===== src/rtl/tdl_therm_decoder.sv =====
// Tapped-delay-line TDC read side: captures the carry-chain thermometer code, detects
// hit edges, ones-counts the code into a fine time and tags it with a coarse count.
module tdl_therm_decoder #(
  parameter int TAPS        = 64,
  parameter int FINE_W      = 7,
  parameter int COARSE_W    = 16,
  parameter int DEAD_CYCLES = 4
) (
  input  logic                clk,
  input  logic                rst,
  input  logic                en,
  input  logic [TAPS-1:0]     taps,
  output logic                out_valid,
  output logic [COARSE_W-1:0] out_coarse,
  output logic [FINE_W-1:0]   out_fine,
  output logic                out_sat,
  output logic                hit_drop,
  output logic                coarse_wrap
);

  localparam int GROUPS = TAPS / 4;

  typedef enum logic [1:0] {st_disabled, st_armed, st_dead} state_t;

  logic [TAPS-1:0]     cap_reg;
  logic                cap_vld_reg;
  logic [TAPS-1:0]     syn_reg;
  logic                syn_vld_reg;
  logic                prev0_reg;
  logic [COARSE_W-1:0] cnt_reg;

  state_t              state_reg, state_next;
  logic [3:0]          dcnt_reg, dcnt_next;
  logic                hit;
  logic                accept;
  logic                drop;

  logic [2:0]          gsum_next [GROUPS];
  logic [2:0]          gsum_reg  [GROUPS];
  logic                s2_vld_reg;
  logic [COARSE_W-1:0] s2_coarse_reg;
  logic [FINE_W-1:0]   fine_sum;

  // Capture and one synchroniser stage; the valid bits mark slots that hold a real
  // post-reset sample, so the first sample is compared against a high "previous" bit.
  always_ff @(posedge clk) begin
    if (rst) begin
      cap_reg     <= '0;
      cap_vld_reg <= 1'b0;
      syn_reg     <= '0;
      syn_vld_reg <= 1'b0;
      prev0_reg   <= 1'b1;
    end else begin
      cap_reg     <= taps;
      cap_vld_reg <= 1'b1;
      syn_reg     <= cap_reg;
      syn_vld_reg <= cap_vld_reg;
      prev0_reg   <= syn_vld_reg ? syn_reg[0] : 1'b1;
    end
  end

  assign hit = syn_vld_reg & syn_reg[0] & ~prev0_reg;

  always_ff @(posedge clk) begin
    if (rst) begin
      cnt_reg     <= '0;
      coarse_wrap <= 1'b0;
    end else begin
      cnt_reg     <= cnt_reg + 1'b1;
      coarse_wrap <= &cnt_reg;
    end
  end

  always_ff @(posedge clk) begin
    if (rst) begin
      state_reg <= st_disabled;
      dcnt_reg  <= '0;
      hit_drop  <= 1'b0;
    end else begin
      state_reg <= state_next;
      dcnt_reg  <= dcnt_next;
      hit_drop  <= drop;
    end
  end

  always_comb begin
    state_next = state_reg;
    dcnt_next  = dcnt_reg;
    accept     = 1'b0;
    drop       = 1'b0;
    case (state_reg)
      st_disabled: begin
        drop = hit;
        if (en) state_next = st_armed;
      end
      st_armed: begin
        if (hit) begin
          accept     = 1'b1;
          dcnt_next  = 4'(DEAD_CYCLES);
          state_next = st_dead;
        end else if (!en) begin
          state_next = st_disabled;
        end
      end
      st_dead: begin
        drop      = hit;
        dcnt_next = dcnt_reg - 1'b1;
        // Leaving on the last count keeps the suppression window at DEAD_CYCLES cycles.
        if (dcnt_reg <= 4'd1) state_next = en ? st_armed : st_disabled;
      end
      default: state_next = st_disabled;
    endcase
  end

  generate
    for (genvar gi = 0; gi < GROUPS; gi++) begin : g_group
      assign gsum_next[gi] = 3'(syn_reg[4*gi])   + 3'(syn_reg[4*gi+1])
                           + 3'(syn_reg[4*gi+2]) + 3'(syn_reg[4*gi+3]);
    end
  endgenerate

  always_ff @(posedge clk) begin
    if (rst) begin
      s2_vld_reg    <= 1'b0;
      s2_coarse_reg <= '0;
      for (int i = 0; i < GROUPS; i++) gsum_reg[i] <= '0;
    end else begin
      s2_vld_reg    <= accept;
      s2_coarse_reg <= cnt_reg;
      for (int i = 0; i < GROUPS; i++) gsum_reg[i] <= gsum_next[i];
    end
  end

  // Plain popcount of the group sums: bubbles shift the result by their count only.
  always_comb begin
    fine_sum = '0;
    for (int i = 0; i < GROUPS; i++) fine_sum = fine_sum + FINE_W'(gsum_reg[i]);
  end

  always_ff @(posedge clk) begin
    if (rst) begin
      out_valid  <= 1'b0;
      out_coarse <= '0;
      out_fine   <= '0;
      out_sat    <= 1'b0;
    end else begin
      out_valid <= s2_vld_reg;
      if (s2_vld_reg) begin
        out_coarse <= s2_coarse_reg;
        out_fine   <= fine_sum;
        out_sat    <= (fine_sum == FINE_W'(TAPS));
      end
    end
  end

endmodule

===== config.mk =====
export PLATFORM = asap7
export DESIGN_NAME = tdl_therm_decoder
export DESIGN_NICKNAME = d
export VERILOG_FILES = /design/src/rtl/tdl_therm_decoder.sv
export SDC_FILE = /design/constraint.sdc
export NUM_CORES = 1
export LEC_CHECK = 0
export ABC_AREA = 1
export BUFFER_PORTS_ARGS = -buffer_cell BUFx2_ASAP7_75t_R
export CAP_MARGIN = 20
export CORE_ASPECT_RATIO = 1.4
export CORE_MARGIN = 2
export CORE_UTILIZATION = 50
export CORNER = BC
export DETAILED_ROUTE_END_ITERATION = 12
export GPL_ROUTABILITY_DRIVEN = 1
export PLACE_DENSITY = 0.68
export SYNTH_ARGS = -nofsm -noshare
export SYNTH_HDL_FRONTEND = slang
export SYNTH_SLANG_ARGS = --single-unit

===== constraint.sdc =====
# times in ps, capacitances in fF
create_clock -name clk -period 640 [get_ports clk]
set_clock_uncertainty 20 [all_clocks]
set_input_delay 128 -clock clk [delete_from_list [all_inputs] [get_ports clk]]
set_output_delay 128 -clock clk [all_outputs]
set_load 2 [all_outputs]

==> flow_metrics.tcl, run 1 <==
set metrics [dict create \
    drcViolationCount 0 \
    dr.pass1.iters 3 \
    first_global_vias 6431 \
    seqPwrFrac 0.490 \
    power_density_mw_per_mm2 8370 \
    yosys-top-cells-area "DFFHQNx1 (53%), NOR2x1 (8.9%), FAx1 (8.2%), AND2x2 (5.5%), INVx1 (5.0%)" \
    finalHoldViolations 0 \
    port-buffer-count 93 \
    yosys.area_share.adder 0.0851 \
    row_count 71 \
    final_cells 1170 \
    p_leak_nw 90.5 \
    cp-start-kind "flop" \
    grt_first_pass_wirelength_mm 2.85 \
    grt_max_degree 86 \
    fillers 1336 \
    power_switching_mw 0.329 \
    ys_ff_latch 245 \
    synth_nets 1047 \
    die_x_um 17.8 \
    drive_gt1_frac 0.273 \
    die_h_um 23.4 \
    wl_mm 1.65 \
    yosys.area.top_type_share 0.532 \
    ys_types 32 \
    internal-power_mw 0.913 \
    arrival_ps 587 \
    viasPerCell 5.45 \
    clk-insertion-delay-late_ps 70 \
    grtUsageTotal 0.0496 \
    antenna_cells 0 \
    worst_pin_slew_ps 212 \
    cts.sinks 245 \
    dpl-instance-area_um2 143 \
    hold_path.class "reg -> reg" \
    drt_iter0_markers 129 \
    antenna_left 0 \
    yosysWarnings 1 \
    synth_comb_area_leader "simple AND/OR/NAND/NOR gates" \
    rsz0062_at_grt "no" \
    swShare 0.265 \
    num-nets-final 1139 \
    syn_to_final_growth_pct 10.5 \
    max_slew_margin 0.338 \
    dp.final_hpwl_mm 1.29 \
    cts_buffers 25 \
    tns_ps 0 \
    dp.cells 1133 \
    yosys.area_share.simple 0.215 \
    layout_min_cycle_time_ps 550 \
    combPwrFrac 0.193 \
    post_cts_resized 0 \
    syn_area_um2 134 \
    coreArea_um2 264 \
    wl_per_cell_um 1.41 \
    cp-end-kind "flop" \
    power.share.clock 0.317 \
    yosysSeqAreaShare 0.532 \
    critPathKind "reg -> reg" \
    slew_viol_final 0 \
    die_area_um2 417 \
    crit_path_max_fanout 4 \
    post-cts-setup-buffers 0 \
    yosysTopAreaCell "DFFHQNx1" \
    gr-total-overflow 0 \
    cts_tree "built" \
    max_cap_violations 0 \
    ir_drop_mv 2.31 \
    cts-hold-fix-buffers 0 \
    status "complete, no violations" \
    synth_xor_area_frac 0.0181 \
    clock_path_buffers 3 \
    io_pins 94 \
    root_buffer "BUFx4" \
    cts.clk_slew.worst_paths_ps 12 \
    fin_hold_ws_ps 10.4 \
    final_area_um2 148 \
    final-setup-viol-count 0 \
    synth_compound_area_frac 0.0796 \
    worstPathRequired_ps 677 \
    finalCritPeriodShare 0.859 \
    place.gp.congestion 0.524 \
    synth.avg_cell_area_um2 0.145 \
    vias 6374 \
    htree_levels 1 \
    synth_cells 926 \
    max_freq_mhz 1820 \
    start_util 0.508 \
]
==> final timing paths <==
| path | end | from | cells past startpoint | slack (ps) |
|---|---|---|---|---|
| max | out_sat | gsum_reg[1][1] | 18 | 90 |
| min reg2reg | syn_reg[46] | cap_reg[46] | 1 | 10 |
| max reg2reg | out_sat | gsum_reg[1][1] | 18 | 90 |
| min | syn_reg[46] | cap_reg[46] | 1 | 10 |
==> layout make-up <==
type                    instances  area (µm²)  share of cell area
flip-flops and latches        245        71.4               0.482
inverters                     153        6.71              0.0452
multi-input cells             497        53.4               0.360
repair buffers                 96        7.17              0.0484
clock buffers                  37        5.48              0.0370
well taps                     142        4.14              0.0279
==> metal layers <==
metal | wire, µm | GRT usage | vias up
M7 | 0 | 0 | -
M3 | 827 | 0.106 | 172
M4 | 134 | 0.0216 | 65
M6 | 0 | 0 | 0
M5 | 85 | 0.0198 | 0
M1 | - | - | 2837
M2 | 597 | 0.0943 | 3300
==> power by group through the flow <==
| stage | registers (mW) | logic (mW) | clock network, mW |
|---|---|---|---|
| floorplan | 0.625 | 0.219 | 0 |
| global placement | 0.626 | 0.240 | 0 |
| detailed placement | 0.626 | 0.241 | 0 |
| CTS | 0.609 | 0.241 | 0.401 |
| global route | 0.609 | 0.253 | 0.420 |
| finish | 0.609 | 0.239 | 0.393 |
==> cell usage in the layout, fill, tap and decap left out, types with 2 or more instances in the layout <==
cell type and count:
AND2x2 84, AND3x1 36, AND4x1 2, AO21x1 29, AOI211x1 3, AOI21x1 28
BUFx12 2, BUFx2 99, BUFx3 2, BUFx4 3, BUFx4f 3, BUFx6f 2
BUFx8 22, DFFHQNx1 245, FAx1 54, INVx1 152, MAJx2 3, NAND2x1 51
NOR2x1 136, NOR2x2 4, OA211x2 5, OA21x2 30, OAI21x1 5, OR2x2 5
XNOR2x2 3, XOR2x2 10
==> Yosys cell counts <==
library cell  number
OA211x2            5
AND3x1            36
AND3x2             1
AND3x4             1
OA21x2            30
NOR2x2             4
XNOR2x2            3
XNOR2x1            1
XOR2x2            10
OR4x1              1
FAx1              54
BUFx6f             1
AOI21x1           28
AND2x2            84
AND5x1             1
AO21x1            29
NOR2x1           136
DFFHQNx1         245
BUFx8              1
MAJx2              3
NAND2x2            1
OAI21x1            5
NAND2x1           51
BUFx16f            1
BUFx2             28
AND4x1             2
INVx1            153
AOI211x1           3
XOR2x1             1
OR2x2              5
AO22x1             1
OR3x1              1
==> cells by family after synthesis <==
group / Yosys count
compound gates: 101
buf+inv: 184
flops: 245
fa+ha+maj: 57
xor+xnor: 15
simple gates: 324
==> stage by stage <==
step | worst slack, ps | power [mW] | util
3_5_place_dp | 89.8 | 0.867 | 0.541
5_1_grt | 61.7 | 1.28 | 0.562
6_report | 90.2 | 1.24 | 0.562
2_1_floorplan | 124 | 0.844 | -
4_1_cts | 88.3 | 1.25 | 0.562
3_3_place_gp | 102 | 0.865 | 0.541
==> critical path, cell delays in order, from the launching register on <==
cell and delay (ps):
DFFHQNx1 34, INVx1 12, FAx1 51, FAx1 61, FAx1 41, INVx1 16, FAx1 57, NOR2x1 28
FAx1 75, FAx1 39, AO21x1 22, AOI21x1 11, INVx1 10, OAI21x1 11, AOI21x1 11, NAND2x1 8
AOI21x1 10, NAND2x1 8, AOI21x1 9
Note: power is estimated with default switching activity, not from simulation.
==> inputs of run 2 (changes only) <==
Settings changed: CTS_BUF_LIST from default to BUFx4_ASAP7_75t_R BUFx8_ASAP7_75t_R BUFx16f_ASAP7_75t_R, MAX_ROUTING_LAYER from default to M5.
==> run 2 against run 1 <==
Effect of this change:
- sequential cell count stayed put
- final area is 0.91% higher
- sequential power hardly changed
- fmax is 0.32% higher
- power is 5.0% higher
- clock-buffer cell count is 4 higher
- register-to-register slack better by 2 ps
==> flow_metrics.tcl, run 2 (same netlist as run 1, synthesis figures left out) <==
set metrics [dict create \
    path_buf_inv 3 \
    num-nets-final 1140 \
    gr-total-overflow 0 \
    r2r_setup_slack_ps 92 \
    cp-start-kind "flop" \
    dr_wl_m4_um 126 \
    clk-insertion-delay-late_ps 74 \
    dr.pass1.iters 3 \
    multi_input_area_um2 53.4 \
    p_leak_nw 91.7 \
    max_freq_mhz 1820 \
    wl_per_cell_um 1.39 \
    hold_depth 1 \
    die_area_um2 417 \
    slew_viol_final 0 \
    max_stage_delay_ps 75 \
    reg2reg_depth 18 \
    rr_endpoint "out_sat" \
    dp.cells 1133 \
    grt_max_degree 86 \
    root_buffer "BUFx4" \
    drt_iter0_markers 185 \
    ir_drop_mv 2.46 \
    arrival_ps 584 \
    max_slew_margin 0.293 \
    cts-hold-fix-buffers 0 \
    finalCritPeriodShare 0.856 \
    coreArea_um2 264 \
    drive_gt1_frac 0.278 \
    post_cts_resized 0 \
    syn_to_final_growth_pct 11.5 \
    max_cap_violations 0 \
    worstReg2RegStart "gsum_reg[1][13]" \
    row_count 71 \
    status "complete, no violations" \
    final_cells 1177 \
    post-cts-setup-buffers 0 \
    min_from "cap_reg[62]" \
    grtUsageTotal 0.0640 \
    critPathKind "reg -> reg" \
    place.gp.congestion 0.569 \
    ff_latch_area_um2 71.4 \
    tns_ps 0 \
    fillers 1264 \
    cts_buffers 26 \
    grt_first_pass_wirelength_mm 2.84 \
    utilization 0.567 \
    final_common_cell "DFFHQNx1" \
    finalHoldViolations 0 \
    crit_top_cell "FAx1" \
    cts_tree "built" \
    layout_min_cycle_time_ps 548 \
    power_density_mw_per_mm2 8710 \
    viasPerCell 5.39 \
    path_cells "INVx1 > FAx1 > FAx1 > FAx1 > INVx1 > FAx1 > NOR2x1 > FAx1 > FAx1 > AO21x1 > AOI21x1 > INVx1 > OAI21x1 > AOI21x1 > NAND2x1 > AOI21x1 > NAND2x1 > AOI21x1" \
    min_to "syn_reg[62]" \
    clock_path_buffers 3 \
    wl_mm 1.64 \
    fin_total_pwr_mw 1.30 \
    worst_pin_slew_ps 226 \
    worstPathRequired_ps 676 \
    first_global_vias 6475 \
    cp_slowest_cell "FAx1" \
    crit_path_max_fanout 4 \
    rsz0062_at_grt "no" \
    start_util 0.508 \
    io_pins 94 \
    htree_levels 1 \
    hold_path.class "reg -> reg" \
    cts.sinks 245 \
    die_h_um 23.4 \
    path_delay_family "adder cells" \
    cts.clk_slew.worst_paths_ps 13 \
    fin_hold_ws_ps 9.98 \
    vias 6345 \
    dp.final_hpwl_mm 1.28 \
    top_layer "M5" \
    drcViolationCount 0 \
    wl_m3_um 817 \
    wl_m2_um 606 \
    port-buffer-count 93 \
    layout_common_cells "DFFHQNx1 (245), INVx1 (152), NOR2x1 (136)" \
    die_x_um 17.8 \
    antenna_cells 0 \
    antenna_left 0 \
    cp-end-kind "flop" \
    final-setup-viol-count 0 \
]
[run 2: worst max-delay path by stage]
| stage | startpoint | to | slack, ps | cells past startpoint |
|---|---|---|---|---|
| after CTS | gsum_reg[1][13] | out_sat | 90 | 18 |
| after global routing | gsum_reg[1][1] | out_sat | 61 | 18 |
| after floorplan | gsum_reg[1][4] | out_sat | 124 | 18 |
| after global placement | gsum_reg[1][13] | out_sat | 102 | 17 |
| final | gsum_reg[1][13] | out_sat | 92 | 18 |
| after detailed placement | gsum_reg[1][4] | out_sat | 93 | 17 |
[run 2: through the flow]
stage,cell area (µm²),setup WS [ps]
2_1_floorplan,134,124
3_3_place_gp,143,102
3_5_place_dp,143,92.8
4_1_cts,150,89.7
5_1_grt,150,61.4
6_report,150,91.9
[run 2: final cells by class]
cell class              instances  area share
clock buffers                  41      0.0445
clock inverters                 3     0.00117
inverters                     153      0.0448
multi-input cells             497       0.357
flip-flops and latches        245       0.477
well taps                     142      0.0277
repair buffers                 96      0.0479
[run 2: power by group]
| part | switching, mW | internal [mW] | total, mW |
|---|---|---|---|
| Sequential | 0.0120 | 0.597 | 0.609 |
| Clock | 0.190 | 0.266 | 0.456 |
| Combinational | 0.135 | 0.104 | 0.239 |
[run 2: metal layers]
layer | up-vias | GRT usage
M7 | - | -
M6 | 0 | -
M5 | 0 | 0.0183
M4 | 60 | 0.0203
M3 | 163 | 0.104
M2 | 3278 | 0.0966
M1 | 2844 | -
